<file path="src/rtl/uparc_idecode_pkg.sv">
// Shared widths, opcode/funct encodings, ALU op codes and the ALU command
// payload for the Ultiparc instruction decode stage.
package uparc_idecode_pkg;

  localparam int unsigned UPARC_REG_WIDTH   = 32;
  localparam int unsigned UPARC_ALUOP_WIDTH = 4;
  localparam int unsigned UPARC_RADDR_WIDTH = 5;

  // ALU operations understood by the execute stage
  localparam logic [UPARC_ALUOP_WIDTH-1:0] UPARC_ALUOP_ADD  = 4'd0;
  localparam logic [UPARC_ALUOP_WIDTH-1:0] UPARC_ALUOP_SUB  = 4'd1;
  localparam logic [UPARC_ALUOP_WIDTH-1:0] UPARC_ALUOP_AND  = 4'd2;
  localparam logic [UPARC_ALUOP_WIDTH-1:0] UPARC_ALUOP_OR   = 4'd3;
  localparam logic [UPARC_ALUOP_WIDTH-1:0] UPARC_ALUOP_XOR  = 4'd4;
  localparam logic [UPARC_ALUOP_WIDTH-1:0] UPARC_ALUOP_NOR  = 4'd5;
  localparam logic [UPARC_ALUOP_WIDTH-1:0] UPARC_ALUOP_SLT  = 4'd6;
  localparam logic [UPARC_ALUOP_WIDTH-1:0] UPARC_ALUOP_SLTU = 4'd7;
  localparam logic [UPARC_ALUOP_WIDTH-1:0] UPARC_ALUOP_SLL  = 4'd8;
  localparam logic [UPARC_ALUOP_WIDTH-1:0] UPARC_ALUOP_SRL  = 4'd9;
  localparam logic [UPARC_ALUOP_WIDTH-1:0] UPARC_ALUOP_SRA  = 4'd10;

  // Primary opcodes
  localparam logic [5:0] UPARC_OPC_SPECIAL = 6'h00;
  localparam logic [5:0] UPARC_OPC_ADDI    = 6'h08;
  localparam logic [5:0] UPARC_OPC_ADDIU   = 6'h09;
  localparam logic [5:0] UPARC_OPC_SLTI    = 6'h0A;
  localparam logic [5:0] UPARC_OPC_SLTIU   = 6'h0B;
  localparam logic [5:0] UPARC_OPC_ANDI    = 6'h0C;
  localparam logic [5:0] UPARC_OPC_ORI     = 6'h0D;
  localparam logic [5:0] UPARC_OPC_XORI    = 6'h0E;
  localparam logic [5:0] UPARC_OPC_LUI     = 6'h0F;

  // SPECIAL function codes
  localparam logic [5:0] UPARC_FUNCT_SLL  = 6'h00;
  localparam logic [5:0] UPARC_FUNCT_SRL  = 6'h02;
  localparam logic [5:0] UPARC_FUNCT_SRA  = 6'h03;
  localparam logic [5:0] UPARC_FUNCT_SLLV = 6'h04;
  localparam logic [5:0] UPARC_FUNCT_SRLV = 6'h06;
  localparam logic [5:0] UPARC_FUNCT_SRAV = 6'h07;
  localparam logic [5:0] UPARC_FUNCT_ADD  = 6'h20;
  localparam logic [5:0] UPARC_FUNCT_ADDU = 6'h21;
  localparam logic [5:0] UPARC_FUNCT_SUB  = 6'h22;
  localparam logic [5:0] UPARC_FUNCT_SUBU = 6'h23;
  localparam logic [5:0] UPARC_FUNCT_AND  = 6'h24;
  localparam logic [5:0] UPARC_FUNCT_OR   = 6'h25;
  localparam logic [5:0] UPARC_FUNCT_XOR  = 6'h26;
  localparam logic [5:0] UPARC_FUNCT_NOR  = 6'h27;
  localparam logic [5:0] UPARC_FUNCT_SLT  = 6'h2A;
  localparam logic [5:0] UPARC_FUNCT_SLTU = 6'h2B;

  // Operand source selects produced by the decoder
  typedef enum logic [1:0] {A_SEL_ZERO, A_SEL_RS, A_SEL_RT, A_SEL_IMM} a_sel_e;
  typedef enum logic [1:0] {B_SEL_ZERO, B_SEL_RS, B_SEL_RT, B_SEL_IMM} b_sel_e;

  // Registered ALU command handed to execute
  typedef struct packed {
    logic [UPARC_ALUOP_WIDTH-1:0] alu_op;
    logic [UPARC_REG_WIDTH-1:0]   a;
    logic [UPARC_REG_WIDTH-1:0]   b;
    logic [UPARC_RADDR_WIDTH-1:0] rd;
    logic                         wr_en;
    logic                         ovf_trap;
    logic                         rsvd;
  } alu_cmd_t;

endpackage

</file>
<file path="src/rtl/uparc_idecode_if.sv">
// Decode-stage boundary: fetch handshake, register file read port,
// forwarding input, flush and the ALU command output handshake.
interface uparc_idecode_if;
  import uparc_idecode_pkg::*;

  logic                         i_valid;
  logic                         i_ready;
  logic [31:0]                  i_instr;
  logic [UPARC_RADDR_WIDTH-1:0] rf_raddr_a;
  logic [UPARC_RADDR_WIDTH-1:0] rf_raddr_b;
  logic [UPARC_REG_WIDTH-1:0]   rf_rdata_a;
  logic [UPARC_REG_WIDTH-1:0]   rf_rdata_b;
  logic                         fwd_valid;
  logic [UPARC_RADDR_WIDTH-1:0] fwd_reg;
  logic [UPARC_REG_WIDTH-1:0]   fwd_data;
  logic                         flush;
  logic                         o_valid;
  logic                         o_ready;
  logic [UPARC_ALUOP_WIDTH-1:0] o_alu_op;
  logic [UPARC_REG_WIDTH-1:0]   o_a;
  logic [UPARC_REG_WIDTH-1:0]   o_b;
  logic [UPARC_RADDR_WIDTH-1:0] o_rd;
  logic                         o_wr_en;
  logic                         o_ovf_trap;
  logic                         o_rsvd;

  // Environment side: fetch, register file, execute
  modport master (
    output i_valid, i_instr, rf_rdata_a, rf_rdata_b,
           fwd_valid, fwd_reg, fwd_data, flush, o_ready,
    input  i_ready, rf_raddr_a, rf_raddr_b, o_valid, o_alu_op,
           o_a, o_b, o_rd, o_wr_en, o_ovf_trap, o_rsvd
  );

  // Decode stage side
  modport slave (
    input  i_valid, i_instr, rf_rdata_a, rf_rdata_b,
           fwd_valid, fwd_reg, fwd_data, flush, o_ready,
    output i_ready, rf_raddr_a, rf_raddr_b, o_valid, o_alu_op,
           o_a, o_b, o_rd, o_wr_en, o_ovf_trap, o_rsvd
  );

endinterface

</file>
<file path="src/rtl/uparc_idec_logic.sv">
// Purely combinational MIPS instruction decoder: ALU op, operand selects,
// extended immediate, destination register and write/trap/reserved flags.
module uparc_idec_logic
  import uparc_idecode_pkg::*;
(
  input  logic [31:0]                  instr,
  output logic [UPARC_RADDR_WIDTH-1:0] rs,
  output logic [UPARC_RADDR_WIDTH-1:0] rt,
  output logic [UPARC_ALUOP_WIDTH-1:0] alu_op,
  output a_sel_e                       a_sel,
  output b_sel_e                       b_sel,
  output logic [UPARC_REG_WIDTH-1:0]   imm,
  output logic [UPARC_RADDR_WIDTH-1:0] rd,
  output logic                         wr_en,
  output logic                         ovf_trap,
  output logic                         rsvd
);

  logic [5:0]                   opcode;
  logic [5:0]                   funct;
  logic [UPARC_REG_WIDTH-1:0]   simm;
  logic [UPARC_REG_WIDTH-1:0]   zimm;
  logic [UPARC_REG_WIDTH-1:0]   shamt;
  logic [UPARC_RADDR_WIDTH-1:0] dst;
  logic                         supported;

  assign opcode = instr[31:26];
  assign funct  = instr[5:0];
  assign rs     = instr[25:21];
  assign rt     = instr[20:16];
  assign simm   = {{16{instr[15]}}, instr[15:0]};
  assign zimm   = 32'(instr[15:0]);
  assign shamt  = 32'(instr[10:6]);

  // Opcode/funct decode; unsupported encodings keep the ADD/zero defaults
  always_comb begin
    alu_op    = UPARC_ALUOP_ADD;
    a_sel     = A_SEL_ZERO;
    b_sel     = B_SEL_ZERO;
    imm       = '0;
    dst       = '0;
    ovf_trap  = 1'b0;
    supported = 1'b0;
    case (opcode)
      UPARC_OPC_SPECIAL: begin
        dst       = instr[15:11];
        supported = 1'b1;
        a_sel     = A_SEL_RS;
        b_sel     = B_SEL_RT;
        case (funct)
          UPARC_FUNCT_ADD:  begin alu_op = UPARC_ALUOP_ADD; ovf_trap = 1'b1; end
          UPARC_FUNCT_ADDU: alu_op = UPARC_ALUOP_ADD;
          UPARC_FUNCT_SUB:  begin alu_op = UPARC_ALUOP_SUB; ovf_trap = 1'b1; end
          UPARC_FUNCT_SUBU: alu_op = UPARC_ALUOP_SUB;
          UPARC_FUNCT_AND:  alu_op = UPARC_ALUOP_AND;
          UPARC_FUNCT_OR:   alu_op = UPARC_ALUOP_OR;
          UPARC_FUNCT_XOR:  alu_op = UPARC_ALUOP_XOR;
          UPARC_FUNCT_NOR:  alu_op = UPARC_ALUOP_NOR;
          UPARC_FUNCT_SLT:  alu_op = UPARC_ALUOP_SLT;
          UPARC_FUNCT_SLTU: alu_op = UPARC_ALUOP_SLTU;
          UPARC_FUNCT_SLL, UPARC_FUNCT_SRL, UPARC_FUNCT_SRA: begin
            alu_op = (funct == UPARC_FUNCT_SLL) ? UPARC_ALUOP_SLL :
                     (funct == UPARC_FUNCT_SRL) ? UPARC_ALUOP_SRL : UPARC_ALUOP_SRA;
            a_sel  = A_SEL_RT;
            b_sel  = B_SEL_IMM;
            imm    = shamt;
          end
          UPARC_FUNCT_SLLV, UPARC_FUNCT_SRLV, UPARC_FUNCT_SRAV: begin
            alu_op = (funct == UPARC_FUNCT_SLLV) ? UPARC_ALUOP_SLL :
                     (funct == UPARC_FUNCT_SRLV) ? UPARC_ALUOP_SRL : UPARC_ALUOP_SRA;
            a_sel  = A_SEL_RT;
            b_sel  = B_SEL_RS;
          end
          default: begin
            supported = 1'b0;
            a_sel     = A_SEL_ZERO;
            b_sel     = B_SEL_ZERO;
          end
        endcase
      end
      UPARC_OPC_ADDI, UPARC_OPC_ADDIU, UPARC_OPC_SLTI, UPARC_OPC_SLTIU: begin
        dst       = rt;
        supported = 1'b1;
        a_sel     = A_SEL_RS;
        b_sel     = B_SEL_IMM;
        imm       = simm;
        ovf_trap  = (opcode == UPARC_OPC_ADDI);
        alu_op    = (opcode == UPARC_OPC_SLTI)  ? UPARC_ALUOP_SLT  :
                    (opcode == UPARC_OPC_SLTIU) ? UPARC_ALUOP_SLTU : UPARC_ALUOP_ADD;
      end
      UPARC_OPC_ANDI, UPARC_OPC_ORI, UPARC_OPC_XORI: begin
        dst       = rt;
        supported = 1'b1;
        a_sel     = A_SEL_RS;
        b_sel     = B_SEL_IMM;
        imm       = zimm;
        alu_op    = (opcode == UPARC_OPC_ANDI) ? UPARC_ALUOP_AND :
                    (opcode == UPARC_OPC_ORI)  ? UPARC_ALUOP_OR  : UPARC_ALUOP_XOR;
      end
      UPARC_OPC_LUI: begin
        dst       = rt;
        supported = 1'b1;
        a_sel     = A_SEL_IMM;
        imm       = {instr[15:0], 16'h0000};
      end
      default: supported = 1'b0;
    endcase
  end

  assign rsvd  = !supported;
  assign rd    = supported ? dst : '0;
  assign wr_en = supported && (dst != '0);

endmodule

</file>
<file path="src/rtl/uparc_idecode.sv">
// Ultiparc instruction decode stage: register reads, optional execute-stage
// forwarding (enabled by defining UPARC_IDECODE_FWD_EN) and a one-entry
// valid/ready ALU command output register.
module uparc_idecode
  import uparc_idecode_pkg::*;
(
  input  logic           clk,
  input  logic           rst,
  uparc_idecode_if.slave bus
);

  logic [UPARC_RADDR_WIDTH-1:0] rs, rt, rd;
  logic [UPARC_ALUOP_WIDTH-1:0] alu_op;
  a_sel_e                       a_sel;
  b_sel_e                       b_sel;
  logic [UPARC_REG_WIDTH-1:0]   imm;
  logic                         wr_en, ovf_trap, rsvd;
  logic [UPARC_REG_WIDTH-1:0]   rs_val, rt_val;
  alu_cmd_t                     cmd_d, cmd_q;
  logic                         valid_q;
  logic                         load;

  uparc_idec_logic u_logic (
    .instr    (bus.i_instr),
    .rs       (rs),
    .rt       (rt),
    .alu_op   (alu_op),
    .a_sel    (a_sel),
    .b_sel    (b_sel),
    .imm      (imm),
    .rd       (rd),
    .wr_en    (wr_en),
    .ovf_trap (ovf_trap),
    .rsvd     (rsvd)
  );

  assign bus.rf_raddr_a = rs;
  assign bus.rf_raddr_b = rt;

`ifndef UPARC_IDECODE_FWD_EN
  logic fwd_unused;
  assign fwd_unused = ^{bus.fwd_valid, bus.fwd_reg, bus.fwd_data};
`endif

  // Source register values: forwarded result when enabled, $0 always zero
  always_comb begin
    rs_val = bus.rf_rdata_a;
    rt_val = bus.rf_rdata_b;
`ifdef UPARC_IDECODE_FWD_EN
    if (bus.fwd_valid && (bus.fwd_reg == rs)) rs_val = bus.fwd_data;
    if (bus.fwd_valid && (bus.fwd_reg == rt)) rt_val = bus.fwd_data;
`endif
    if (rs == '0) rs_val = '0;
    if (rt == '0) rt_val = '0;
  end

  // Assemble the next ALU command from the decoder selects
  always_comb begin
    cmd_d          = '0;
    cmd_d.alu_op   = alu_op;
    cmd_d.rd       = rd;
    cmd_d.wr_en    = wr_en;
    cmd_d.ovf_trap = ovf_trap;
    cmd_d.rsvd     = rsvd;
    case (a_sel)
      A_SEL_RS:  cmd_d.a = rs_val;
      A_SEL_RT:  cmd_d.a = rt_val;
      A_SEL_IMM: cmd_d.a = imm;
      default:   cmd_d.a = '0;
    endcase
    case (b_sel)
      B_SEL_RS:  cmd_d.b = rs_val;
      B_SEL_RT:  cmd_d.b = rt_val;
      B_SEL_IMM: cmd_d.b = imm;
      default:   cmd_d.b = '0;
    endcase
  end

  assign bus.i_ready = !valid_q || bus.o_ready;
  assign load        = bus.i_valid && bus.i_ready;

  // Output register: flush beats load, load beats retire, otherwise hold
  always_ff @(posedge clk or posedge rst) begin
    if (rst) begin
      valid_q <= 1'b0;
      cmd_q   <= '0;
    end else if (bus.flush) begin
      valid_q <= 1'b0;
      cmd_q   <= '0;
    end else if (load) begin
      valid_q <= 1'b1;
      cmd_q   <= cmd_d;
    end else if (bus.o_ready) begin
      valid_q <= 1'b0;
    end
  end

  assign bus.o_valid    = valid_q;
  assign bus.o_alu_op   = cmd_q.alu_op;
  assign bus.o_a        = cmd_q.a;
  assign bus.o_b        = cmd_q.b;
  assign bus.o_rd       = cmd_q.rd;
  assign bus.o_wr_en    = cmd_q.wr_en;
  assign bus.o_ovf_trap = cmd_q.ovf_trap;
  assign bus.o_rsvd     = cmd_q.rsvd;

endmodule
</file>
<file path="src/flat_wrapper.sv">
// flat-port wrapper written by rule: the top's interface ports become plain ports
module uparc_idecode_flat import uparc_idecode_pkg::*;
  (clk, rst, bus_i_valid, bus_i_instr, bus_rf_rdata_a, bus_rf_rdata_b, bus_fwd_valid, bus_fwd_reg, bus_fwd_data, bus_flush, bus_o_ready, bus_i_ready, bus_rf_raddr_a, bus_rf_raddr_b, bus_o_valid, bus_o_alu_op, bus_o_a, bus_o_b, bus_o_rd, bus_o_wr_en, bus_o_ovf_trap, bus_o_rsvd);
  uparc_idecode_if bus_i ();
  input  logic clk;
  input  logic rst;
  input wire logic [$bits(bus_i.i_valid)-1:0] bus_i_valid;
  input wire logic [$bits(bus_i.i_instr)-1:0] bus_i_instr;
  input wire logic [$bits(bus_i.rf_rdata_a)-1:0] bus_rf_rdata_a;
  input wire logic [$bits(bus_i.rf_rdata_b)-1:0] bus_rf_rdata_b;
  input wire logic [$bits(bus_i.fwd_valid)-1:0] bus_fwd_valid;
  input wire logic [$bits(bus_i.fwd_reg)-1:0] bus_fwd_reg;
  input wire logic [$bits(bus_i.fwd_data)-1:0] bus_fwd_data;
  input wire logic [$bits(bus_i.flush)-1:0] bus_flush;
  input wire logic [$bits(bus_i.o_ready)-1:0] bus_o_ready;
  output wire logic [$bits(bus_i.i_ready)-1:0] bus_i_ready;
  output wire logic [$bits(bus_i.rf_raddr_a)-1:0] bus_rf_raddr_a;
  output wire logic [$bits(bus_i.rf_raddr_b)-1:0] bus_rf_raddr_b;
  output wire logic [$bits(bus_i.o_valid)-1:0] bus_o_valid;
  output wire logic [$bits(bus_i.o_alu_op)-1:0] bus_o_alu_op;
  output wire logic [$bits(bus_i.o_a)-1:0] bus_o_a;
  output wire logic [$bits(bus_i.o_b)-1:0] bus_o_b;
  output wire logic [$bits(bus_i.o_rd)-1:0] bus_o_rd;
  output wire logic [$bits(bus_i.o_wr_en)-1:0] bus_o_wr_en;
  output wire logic [$bits(bus_i.o_ovf_trap)-1:0] bus_o_ovf_trap;
  output wire logic [$bits(bus_i.o_rsvd)-1:0] bus_o_rsvd;
  assign bus_i.i_valid = bus_i_valid;
  assign bus_i.i_instr = bus_i_instr;
  assign bus_i.rf_rdata_a = bus_rf_rdata_a;
  assign bus_i.rf_rdata_b = bus_rf_rdata_b;
  assign bus_i.fwd_valid = bus_fwd_valid;
  assign bus_i.fwd_reg = bus_fwd_reg;
  assign bus_i.fwd_data = bus_fwd_data;
  assign bus_i.flush = bus_flush;
  assign bus_i.o_ready = bus_o_ready;
  assign bus_i_ready = bus_i.i_ready;
  assign bus_rf_raddr_a = bus_i.rf_raddr_a;
  assign bus_rf_raddr_b = bus_i.rf_raddr_b;
  assign bus_o_valid = bus_i.o_valid;
  assign bus_o_alu_op = bus_i.o_alu_op;
  assign bus_o_a = bus_i.o_a;
  assign bus_o_b = bus_i.o_b;
  assign bus_o_rd = bus_i.o_rd;
  assign bus_o_wr_en = bus_i.o_wr_en;
  assign bus_o_ovf_trap = bus_i.o_ovf_trap;
  assign bus_o_rsvd = bus_i.o_rsvd;
  uparc_idecode u_core (.clk(clk), .rst(rst), .bus(bus_i));
endmodule
</file>
<file path="config.mk">
export PLATFORM = ihp-sg13g2
export DESIGN_NAME = uparc_idecode_flat
export DESIGN_NICKNAME = d
export VERILOG_FILES = /design/src/rtl/uparc_idecode_pkg.sv /design/src/rtl/uparc_idecode_if.sv /design/src/rtl/uparc_idec_logic.sv /design/src/rtl/uparc_idecode.sv /design/src/flat_wrapper.sv
export SDC_FILE = /design/constraint.sdc
export NUM_CORES = 1
export LEC_CHECK = 0
export BUFFER_PORTS_ARGS = -buffer_cell sg13g2_buf_2
export CAP_MARGIN = 20
export CORE_AREA = 30 30 160 150
export DETAILED_ROUTE_END_ITERATION = 8
export DIE_AREA = 0 0 190 180
export PLACE_DENSITY = 0.94
export SETUP_SLACK_MARGIN = 0.3
export SLEW_MARGIN = 40
export SYNTH_ARGS = -nofsm -noshare
export SYNTH_HDL_FRONTEND = slang
export SYNTH_SLANG_ARGS = --single-unit
</file>
<file path="constraint.sdc">
create_clock -name clk -period 2.8 [get_ports clk]
set_input_delay 0.14 -clock clk [delete_from_list [all_inputs] [get_ports clk]]
set_output_delay 0.14 -clock clk [all_outputs]
set_load 0.01 [all_outputs]
</file>
==> out/metrics.csv, run 1 <==
metric,value,unit
p_switching,0.4384,mW
grt_pass1_wl,38.88,mm
powerDensity,241.2,nW/um^2
cts_tree,done,
drv_fanout,1,
internal_power,2.046,mW
critPathMaxStageDelay,0.74,ns
pwr-share-clk,0.295,
drt-metal2-wl,12.78,mm
yosysWarningCount,1,
max_freq,0.4862,GHz
fin_crit,2.057,ns
worstSkewPairLatency,0.33,ns
root_buffer,buf_4,
hold_ws,0.01988,ns
crit_fanout,8,
place_congestion,0.5937,
netlist_area,7760,sq um
wl_metal4,2.550,mm
outcome,"finished, violations left",
start_util,0.5110,
ys_seq_elements,77,
syn_inst,491,
grt_setup_unrepaired,no,
layout-drive-gt1-share,0.2939,
cts_sinks,77,
post-route-util,0.6785,
row_count,31,
nFillCells,697,
slew_viol_final,0,
grt-ovfl-total,0,
pwr-share-seq,0.609,
clockBufferDepth,2,
synth_xor_area_frac,0.003742,
ant_nets,0,
nets,873,
cts_resized,0,
dr_wl_metal3,11.76,mm
critPathRequiredTime,3.01,ns
cp_cell_sequence,nand2b_1 > buf_1 > nand2_1 > nor4_1 > buf_1 > a22oi_1 > nand3_1,
synth-main-ff-cell,dfrbpq_1,
synth_compound_area_frac,0.2104,
relSlewSlack,0.6464,
antenna_found_initial,0,
ios,227,
drc,0,
synth_area_per_cell,15.80,sq um
cts_hold_buf,32,
wl_per_cell,37.02,um
core,15190,sq um
slowest_stage,nor4_1,
viasPerCell,6.869,
hpwl,21.80,mm
fp.dieArea,34200,sq um
first_pass_iters,5,
clk_pin_slew,0.04,ns
cp.arrival,2.27,ns
grt_usage,0.1029,
synth_nets,630,
p_leak,387.1,nW
vias,5049,
die_w,190,um
synthMuxAreaShare,0,
grt_max_degree,17,
path_class,register to register,
endpoint_kind,register,
finalCritPeriodShare,0.7346,
max_cap_viol_count,0,
setup_tns,0,ns
instances_no_fill,735,
combPwrFrac,0.096,
post-cts-setup-buffers,0,
post-place-cells,678,
ys_types,30,
htreeDepth,4,
p_sw_frac,0.1764,
yosysSeqAreaShare,0.4862,
fp.dieH,180,um
nWellTaps,0,
routed_wl,27.21,mm
skew,0.005733,ns
violations,max-fanout violations,
worst_slew_pin_slew,0.8866,ns
synth-simple-area-share,0.2058,
cts_buffers,17,
synth_comb_area_leader,compound AO/OA/AOI/OAI gates,
startpoint_type,register,
drt-initial-drc-count,534,
syn_to_final_growth,32.78,%
grt_pass1_vias,4975,
finalHoldViolCount,0,
ir_drop,0.005346,V
setup_viol,0,
num_antenna_cells,0,
port_buffers,188,
hold_path_class,input pin to register,
crit_top_cell,buf_1,
cells in the mapped netlist (2+ instances only):
cell type   n  area share
dfrbpq_1   77        0.49
nand2_1    66       0.062
a22oi_1    59       0.083
o21ai_1    40       0.047
buf_1      32       0.030
a221oi_1   31       0.058
inv_1      28       0.020
nand3_1    28       0.033
and2_1     23       0.027
a21oi_1    17       0.020
nor2_1     14       0.013
buf_2      11       0.013
nand4_1    10       0.014
buf_4       7       0.013
nand2b_1    7      0.0082
nor4_1      7      0.0098
buf_8       6       0.018
nor3_1      6      0.0070
nor3_2      4      0.0084
a21o_1      2      0.0033
and3_1      2      0.0033
nand2_2     2      0.0028
nand3b_1    2      0.0033
nor2b_1     2      0.0023
nor4_2      2      0.0056
xnor2_1     2      0.0037
power by group through the flow:
| stage | combinational, mW | sequential, mW | clock, mW |
|---|---|---|---|
| global route | 0.253 | 1.51 | 0.778 |
| global placement | 0.191 | 1.53 | 0 |
| CTS | 0.228 | 1.51 | 0.735 |
| finish | 0.238 | 1.51 | 0.734 |
| floorplan | 0.0897 | 1.53 | 0 |
| detailed placement | 0.198 | 1.53 | 0 |
worst max-delay path, delay by kind of cell, from the launching register on:
family,cells,cell delay (ns)
AO/OA/AOI/OAI,1,0.13
flip-flops,1,0.18
AND/OR/NAND/NOR,4,1.14
buffers and inverters,2,0.49
cell usage in the layout, fill, tap and decap left out, drive strengths merged:
cell type    count
a21o             2
a21oi           17
a221oi          31
a22oi           59
and2            23
and3             2
and4             1
buf            260
dfrbpq          77
dlygate4sd3     37
inv             31
nand2           68
nand2b           7
nand3           28
nand3b           2
nand4           10
nor2            15
nor2b            3
nor3            10
nor4             9
o21ai           40
or3              1
xnor2            2
sequential cells by signal, summed over array words and instances (netlist names):
signal / flops
u_core.bus.o_rd: 5
u_core.bus.o_rsvd: 1
u_core.bus.o_valid: 1
u_core.bus.o_a: 32
u_core.bus.o_wr_en: 1
u_core.bus.o_b: 32
u_core.bus.o_alu_op: 4
u_core.bus.o_ovf_trap: 1
cell type report:
type | count | area [sq um] | area share
flip-flops and latches | 77 | 3772 | 0.3661
multi-input cells | 330 | 3260 | 0.3164
repair buffers | 280 | 2711 | 0.2631
clock buffers | 17 | 391.9 | 0.03803
inverters | 28 | 152.4 | 0.01479
clock inverters | 3 | 16.33 | 0.001585
layer usage:
| layer | share of wire | vias up | global-route usage |
|---|---|---|---|
| Metal1 | - | 2318 | - |
| Metal4 | 0.094 | 13 | 0.01337 |
| Metal5 | 0.0043 | - | 0 |
| Metal2 | 0.47 | 2373 | 0.2492 |
| Metal3 | 0.43 | 345 | 0.1595 |
cell families after synthesis:
group | count (synthesis)
AOI/OAI and AO/OA | 149
and+or+nand+nor | 179
buffers and inverters | 84
xor gates and xnor gates | 2
DFF | 77
final timing paths:
check | start | end | slack [ns] | depth (start not counted)
setup / recovery | u_core.bus.o_valid | u_core.bus.o_b[3] | 0.74 | 7
hold / removal | bus_rf_rdata_b[5] | u_core.bus.o_b[5] | 0.02 | 3
setup reg to reg | u_core.bus.o_valid | u_core.bus.o_b[3] | 0.74 | 7
hold reg to reg | u_core.bus.o_wr_en | u_core.bus.o_wr_en | 0.29 | 2
max in group asynchronous | rst | u_core.bus.o_a[27] | 1.90 | 5
min in group asynchronous | rst | u_core.bus.o_a[1] | 0.09 | 2
metrics by stage:
stage / cell area (sq um) / power [mW] / setup WS [ns]
final: 10300 / 2.485 / 0.7432
after global routing: 10300 / 2.544 / 0.6965
after CTS: 10220 / 2.476 / 0.8945
after detailed placement: 9292 / 1.727 / 0.8595
after global placement: 9292 / 1.719 / 0.8429
after floorplan: 7760 / 1.624 / 1.114
Power figures use the tool's default switching activity.
==> run 2: changes to the inputs <==
- ABC_AREA: default -> 1
- CORE_AREA: 30 30 160 150 -> 30 30 183 171
- DIE_AREA: 0 0 190 180 -> 0 0 213 201
- PLACE_DENSITY: 0.94 -> 0.84
- clock period: 2.8 -> 1.73 ns (I/O delays scaled with it)
==> run 2 against run 1 <==
  * Critical path depth rose by 2
  * Non-clock buffer count shrank 13
  * Critical path type is now input pin to register
  * Utilization shrank 12 points
  * First-iteration DRC count down 34%
  * Flip-flop and latch count unchanged
  * The run still ends with max-fanout violations unresolved
  * Via count grew 8.8%
  * Hold slack better by 0.042 ns
  * Combinational power rose by 67%
  * Count of clock-buffer cells in the layout is the same
  * Synthesized area is 22% higher
  * Synthesized cell count up 48%
  * Highest routed layer unchanged
  * Global-route usage down 1.4 points
==> out/metrics.csv, run 2 <==
metric,value,unit,change
outcome,"finished, violations left",,unchanged
violations,max-fanout violations,,unchanged
wl_per_cell,29.76,um,was 37.02 um
port_buffers,188,,unchanged
vias,5494,,was 5049
grt-ovfl-total,0,,unchanged
endpoint_kind,register,,unchanged
power,4.860,mW,was 2.485 mW
startpoint_type,input pin,,was register
first_pass_iters,5,,unchanged
slowest_stage,dlygate4sd3_1,,was nor4_1
worst_slew_pin_slew,0.3706,ns,was 0.8866 ns
post-route-util,0.5592,,was 0.6785
num_antenna_cells,0,,unchanged
cp.arrival,1.53,ns,was 2.27 ns
syn_inst,727,,was 491
htreeDepth,4,,unchanged
hold_ws,0.06174,ns,was 0.01988 ns
yosysMostFrequentCell,nand2_1,,was dfrbpq_1
ir_drop,0.01871,V,was 0.005346 V
cp_cell_sequence,dlygate4sd3_1 > buf_2 > inv_1 > nand2_2 > inv_2 > buf_1 > buf_1 > a22oi_1 > nand2_1,,was nand2b_1 > buf_1 > nand2_1 > nor4_1 > buf_1 > a22oi_1 > nand3_1
yosysSeqAreaShare,0.3976,,was 0.4862
crit_fanout,8,,unchanged
nFillCells,1253,,was 697
clk_pin_slew,0.03,ns,was 0.04 ns
syn_to_final_growth,25.81,%,was 32.78%
max_freq,0.7401,GHz,
ys_types,24,,was 30
fp.dieArea,42810,sq um,was 34200 sq um
hpwl,23.86,mm,was 21.80 mm
slew_viol_final,0,,unchanged
final_cell_mix,"256 x nand2_1, 200 x buf_2, 94 x nand2_2, 77 x dfrbpq_1, 71 x nor2b_1",,"was 189 x buf_2, 77 x dfrbpq_1, 66 x nand2_1, 59 x a22oi_1, 54 x buf_1"
path_class,input pin to register,,was register to register
p_leak,660.3,nW,was 387.1 nW
clockBufferDepth,2,,unchanged
setup_ws,0.3788,ns,was 0.7432 ns
setup_viol,0,,unchanged
p_switching,0.8589,mW,was 0.4384 mW
place_area,11140,sq um,was 9292 sq um
grt_usage,0.08908,,was 0.1029
drv_fanout,1,,unchanged
fin_crit,1.351,ns,
grt_setup_unrepaired,no,,unchanged
relSlewSlack,0.8522,,was 0.6464
grt_pass1_wl,41.15,mm,was 38.88 mm
final_cell_area,11940,sq um,was 10300 sq um
worstSkewPairLatency,0.30,ns,was 0.33 ns
grt_max_degree,17,,unchanged
routed_wl,28.63,mm,was 27.21 mm
synth_top_area_share,0.3976,,was 0.4862
highest_layer,Metal5,,unchanged
pwr-share-seq,0.505,,was 0.609
yosysWarningCount,1,,unchanged
powerDensity,407.0,nW/um^2,was 241.2 nW/um^2
setup_tns,0,ns,unchanged
start_util,0.4445,,was 0.5110
cts_tree,done,,unchanged
wl_metal4,2.033,mm,was 2.550 mm
finalHoldViolCount,0,,unchanged
dr_wl_metal3,12.42,mm,was 11.76 mm
root_buffer,buf_8,,was buf_4
synthTopCellsByCount,"256 x nand2_1, 94 x nand2_2, 77 x dfrbpq_1",,"was 77 x dfrbpq_1, 66 x nand2_1, 59 x a22oi_1"
layout-drive-gt1-share,0.3399,,was 0.2939
core,21350,sq um,was 15190 sq um
internal_power,4.000,mW,was 2.046 mW
antenna_found_initial,0,,unchanged
nets,1100,,was 873
cts_sinks,77,,unchanged
drt-metal2-wl,14.17,mm,was 12.78 mm
critPathMaxStageDelay,0.36,ns,was 0.74 ns
cts_buffers,17,,unchanged
nWellTaps,0,,unchanged
ant_nets,0,,unchanged
synth_nets,866,,was 630
viasPerCell,5.711,,was 6.869
ios,227,,unchanged
final_common_cell,nand2_1,,was buf_2
finalCritPeriodShare,0.7810,,
critPathRequiredTime,1.91,ns,was 3.01 ns
pwr-share-clk,0.413,,was 0.295
skew,0.007195,ns,was 0.005733 ns
combPwrFrac,0.082,,was 0.096
synth.top_cells.by_area,"dfrbpq_1 40%, nand2_1 20%, nand2_2 11%, nor2b_1 6.8%, nand3_1 4.1%",,"was dfrbpq_1 49%, a22oi_1 8.3%, nand2_1 6.2%, a221oi_1 5.8%, o21ai_1 4.7%"
grt_pass1_vias,5532,,was 4975
instances_no_fill,962,,was 735
post-place-ws,0.2947,ns,was 0.8595 ns
max_cap_viol_count,0,,unchanged
die_w,213,um,was 190 um
crit_top_cell,buf_1,,unchanged
synth-main-ff-cell,dfrbpq_1,,unchanged
post-place-cells,940,,was 678
synth.largest_area_cell,dfrbpq_1,,unchanged
drc,0,,unchanged
place_congestion,0.5632,,was 0.5937
netlist_area,9489,sq um,was 7760 sq um
synth_area_per_cell,13.05,sq um,was 15.80 sq um
fp.dieH,201,um,was 180 um
hold_path_class,input pin to register,,unchanged
p_sw_frac,0.1767,,was 0.1764
drt-initial-drc-count,353,,was 534
post-cts-setup-buffers,0,,unchanged
ys_seq_elements,77,,unchanged
row_count,37,,was 31
[run 2: changes by cell type after synthesis, sizes merged, moves of 19 or more]
cell,delta
nor2b,+69
and2,-19
o21ai,-29
a221oi,-31
nand2,+282
a22oi,-33
[run 2: worst max-delay path, delay by kind of cell]
family	cells	cell delay, ns
simple gates	2	0.21
compound gates	1	0.11
buf+inv	6	1.11
[run 2: power groups by stage]
stage | Sequential, mW | Clock, mW | Combinational, mW
final | 2.46 | 2.01 | 0.398
after global routing | 2.46 | 2.10 | 0.434
after CTS | 2.46 | 2.02 | 0.396
after detailed placement | 2.48 | 0 | 0.390
after global placement | 2.48 | 0 | 0.383
after floorplan | 2.48 | 0 | 0.208
[run 2: kinds of logic after synthesis]
family / synth area share
simple gates: 0.4553
buf+inv: 0.08662
flops: 0.3976
compound gates: 0.05898
xor+xnor: 0.001530
[run 2: worst paths after layout]
kind / from / to / slack [ns] / cells after the start
worst max register to register: u_core.bus.o_valid / u_core.bus.o_a[1] / 0.43 / 8
max in group asynchronous: rst / u_core.bus.o_a[9] / 1.18 / 4
worst min-delay path: bus_rf_rdata_a[4] / u_core.bus.o_a[4] / 0.06 / 4
worst max-delay path: bus_flush / u_core.bus.o_a[1] / 0.38 / 9
min in group asynchronous: rst / u_core.bus.o_ovf_trap / 0.08 / 2
worst min register to register: u_core.bus.o_ovf_trap / u_core.bus.o_ovf_trap / 0.29 / 2
[run 2: final cells by class]
| class | count | area (sq um) | share of cell area |
|---|---|---|---|
| clock buffer | 17 | 749.3 | 0.06277 |
| sequential | 77 | 3772 | 0.3160 |
| inverter | 32 | 179.6 | 0.01505 |
| timing repair buffer | 267 | 2326 | 0.1948 |
| clock inverter | 3 | 16.33 | 0.001368 |
| multi-input combinational | 566 | 4895 | 0.4100 |
[run 2: what timing repair did]
action / CTS / global route
gates resized for setup: 0 / 1
setup endpoints to repair: 0 / 1
endpoints found under the hold margin: 1 / 0
hold buffers: 2 / 0
[run 2: layer usage]
layer | up-vias | GRT usage
Metal1 | 2787 | -
Metal3 | 242 | 0.1385
Metal5 | - | 0
Metal4 | 2 | 0.009670
Metal2 | 2463 | 0.2184
==> run 3: changes to the inputs <==
- CORE_AREA: 30 30 183 171 -> 30 30 175 164
- DIE_AREA: 0 0 213 201 -> 0 0 205 194
- PLACE_DENSITY: 0.84 -> 0.88
- clock period: 1.73 -> 1.36 ns (I/O delays scaled with it)
==> run 3 against run 2 <==
  * The run still ends with max-fanout violations unresolved
  * First-iteration DRC count grew 5.9%
  * Clock skew shrank 0.0013 ns
  * Largest power group unchanged
  * Critical path depth grew 2
  * Highest routed layer unchanged
  * Total power grew 27%
  * Flip-flop and latch count is the same
==> out/metrics.csv, run 3 (same netlist as run 2, synthesis figures left out) <==
metric,value,unit,change
cp.arrival,1.21,ns,was 1.53 ns
drv_fanout,1,,unchanged
worstHoldStart,bus_rf_rdata_a[1],,was bus_rf_rdata_a[4]
viasPerCell,5.784,,was 5.711
worstSkewPairLatency,0.30,ns,about the same
rrSetupSlack,0.35,ns,was 0.43 ns
finalHoldViolCount,0,,unchanged
first_pass_iters,5,,unchanged
hold_path_class,input pin to register,,unchanged
antenna_found_initial,0,,unchanged
wl_per_cell,29.46,um,was 29.76 um
drc,0,,unchanged
die_w,205,um,was 213 um
fin_crit,1.032,ns,
root_buffer,buf_8,,unchanged
drt-initial-drc-count,374,,was 353
row_count,35,,was 37
cp_cell_sequence,buf_2 > nor2_2 > nand2_1 > nor2_2 > nand2_2 > nor2_2 > buf_2 > nand2_2 > nand3_1 > nand2_2 > nand2_2,,was dlygate4sd3_1 > buf_2 > inv_1 > nand2_2 > inv_2 > buf_1 > buf_1 > a22oi_1 > nand2_1
r2r_cells,8,,unchanged
grt_max_degree,17,,unchanged
max_cap_viol_count,0,,unchanged
rr_startpoint,u_core.bus.o_valid,,unchanged
endpoint_kind,register,,unchanged
outcome,"finished, violations left",,unchanged
place_congestion,0.5758,,was 0.5632
ant_nets,0,,unchanged
critPathMaxStageDelay,0.23,ns,was 0.36 ns
powerDensity,508.9,nW/um^2,was 407.0 nW/um^2
ios,227,,unchanged
critPathTopFamily,simple AND/OR/NAND/NOR gates,,was buffers and inverters
post-place-cells,947,,was 940
clockBufferDepth,2,,unchanged
vias,5610,,was 5494
grt_setup_unrepaired,no,,unchanged
nWellTaps,0,,unchanged
start_util,0.4964,,was 0.4445
r2r-end,u_core.bus.o_b[10],,was u_core.bus.o_a[1]
hpwl,23.51,mm,was 23.86 mm
worst_slew_pin_slew,0.2610,ns,was 0.3706 ns
crit_buf_inv,2,,was 6
fp.dieH,194,um,was 201 um
grt_usage,0.09493,,was 0.08908
critPathRequiredTime,1.54,ns,was 1.91 ns
routed_wl,28.58,mm,was 28.63 mm
num_antenna_cells,0,,unchanged
instances_no_fill,970,,was 962
cts_sinks,77,,unchanged
hold_path_depth,4,,unchanged
grt-ovfl-total,0,,unchanged
clk_pin_slew,0.03,ns,about the same
port_buffers,188,,unchanged
ir_drop,0.02446,V,was 0.01871 V
final_cell_mix,"256 x nand2_1, 213 x buf_2, 94 x nand2_2, 77 x dfrbpq_1, 71 x nor2b_1",,"was 256 x nand2_1, 200 x buf_2, 94 x nand2_2, 77 x dfrbpq_1, 71 x nor2b_1"
fp.dieArea,39770,sq um,was 42810 sq um
htreeDepth,4,,unchanged
grt_pass1_wl,40.98,mm,was 41.15 mm
min_to,u_core.bus.o_a[1],,was u_core.bus.o_a[4]
violations,max-fanout violations,,unchanged
core,19110,sq um,was 21350 sq um
power,6.183,mW,was 4.860 mW
skew,0.005886,ns,was 0.007195 ns
cts_buffers,17,,unchanged
relSlewSlack,0.8959,,was 0.8522
startpoint_type,input pin,,unchanged
p_leak,525.3,nW,was 660.3 nW
crit_top_cell,nand2_2,,was buf_1
nets,1108,,was 1100
setup_tns,0,ns,unchanged
post-route-util,0.6357,,was 0.5592
slew_viol_final,0,,unchanged
path_class,input pin to register,,unchanged
grt_pass1_vias,5607,,was 5532
finalCritPeriodShare,0.7586,,
hold_ws,0.05787,ns,was 0.06174 ns
cts_tree,done,,unchanged
setup_viol,0,,unchanged
layout-drive-gt1-share,0.3598,,was 0.3399
max_freq,0.9693,GHz,
slowest_stage,buf_2,,was dlygate4sd3_1
final_common_cell,nand2_1,,unchanged
syn_to_final_growth,28.05,%,was 25.81%
crit_fanout,8,,unchanged
## run 3: cell count changes in the layout (fill, tap and decap cells not counted)
cell	change
buf_1	-13
buf_2	+13
buf_8	+7
buf_4	+1
inv_2	-1
inv_4	+1
nand2b_1	-1
nand2b_2	+1
## run 3: worst max-delay path by stage
stage | from | end | depth (start not counted)
2_1_floorplan | bus_i_instr[28] | u_core.bus.o_b[14] | 12
3_3_place_gp | bus_i_instr[3] | u_core.bus.o_b[16] | 11
3_5_place_dp | bus_i_instr[3] | u_core.bus.o_b[13] | 11
4_1_cts | u_core.bus.o_valid | u_core.bus.o_a[4] | 7
5_1_grt | u_core.bus.o_valid | u_core.bus.o_a[9] | 8
6_report | bus_i_instr[4] | u_core.bus.o_b[17] | 11
## run 3: power by group
part	internal (mW)	total (mW)	switching [mW]
sequential	3.11	3.12	0.0128
combinational	0.228	0.530	0.302
clock	1.76	2.53	0.764
## run 3: area by class of cell
type,instances,area [sq um]
inverter,32,183.3
fill,1029,6964
clock buffer,17,749.3
sequential,77,3772
clock inverter,3,16.33
multi-input combinational,566,4901
timing repair buffer,275,2529
## run 3: through the flow
| stage | setup WS, ns | area, sq um |
|---|---|---|
| 3_3_place_gp | 0.1128 | 11300 |
| 3_5_place_dp | 0.09641 | 11310 |
| 2_1_floorplan | 0.3065 | 9491 |
| 6_report | 0.3283 | 12150 |
| 5_1_grt | 0.3054 | 12150 |
| 4_1_cts | 0.3146 | 12130 |
## run 3: worst min-delay path, cell delays in order
cell	delay, ns
buf_2	0.05
nor2b_1	0.09
nand3_1	0.05
nand2_1	0.05
## run 3: routing by layer
layer	wire (um)	vias up	global-route usage
Metal4	1647	7	0.003399
Metal3	12780	252	0.1522
Metal2	14110	2543	0.2343
Metal1	-	2808	-
Metal5	43	-	0
## run 3: repair_timing
| action | CTS | global route |
|---|---|---|
| setup buffers | 1 | 0 |
| hold endpoints to repair | 1 | 0 |
| hold buffers | 2 | 0 |
| resized for setup | 4 | 10 |
| pin swaps | 0 | 0 |
| setup endpoints to repair | 55 | 51 |
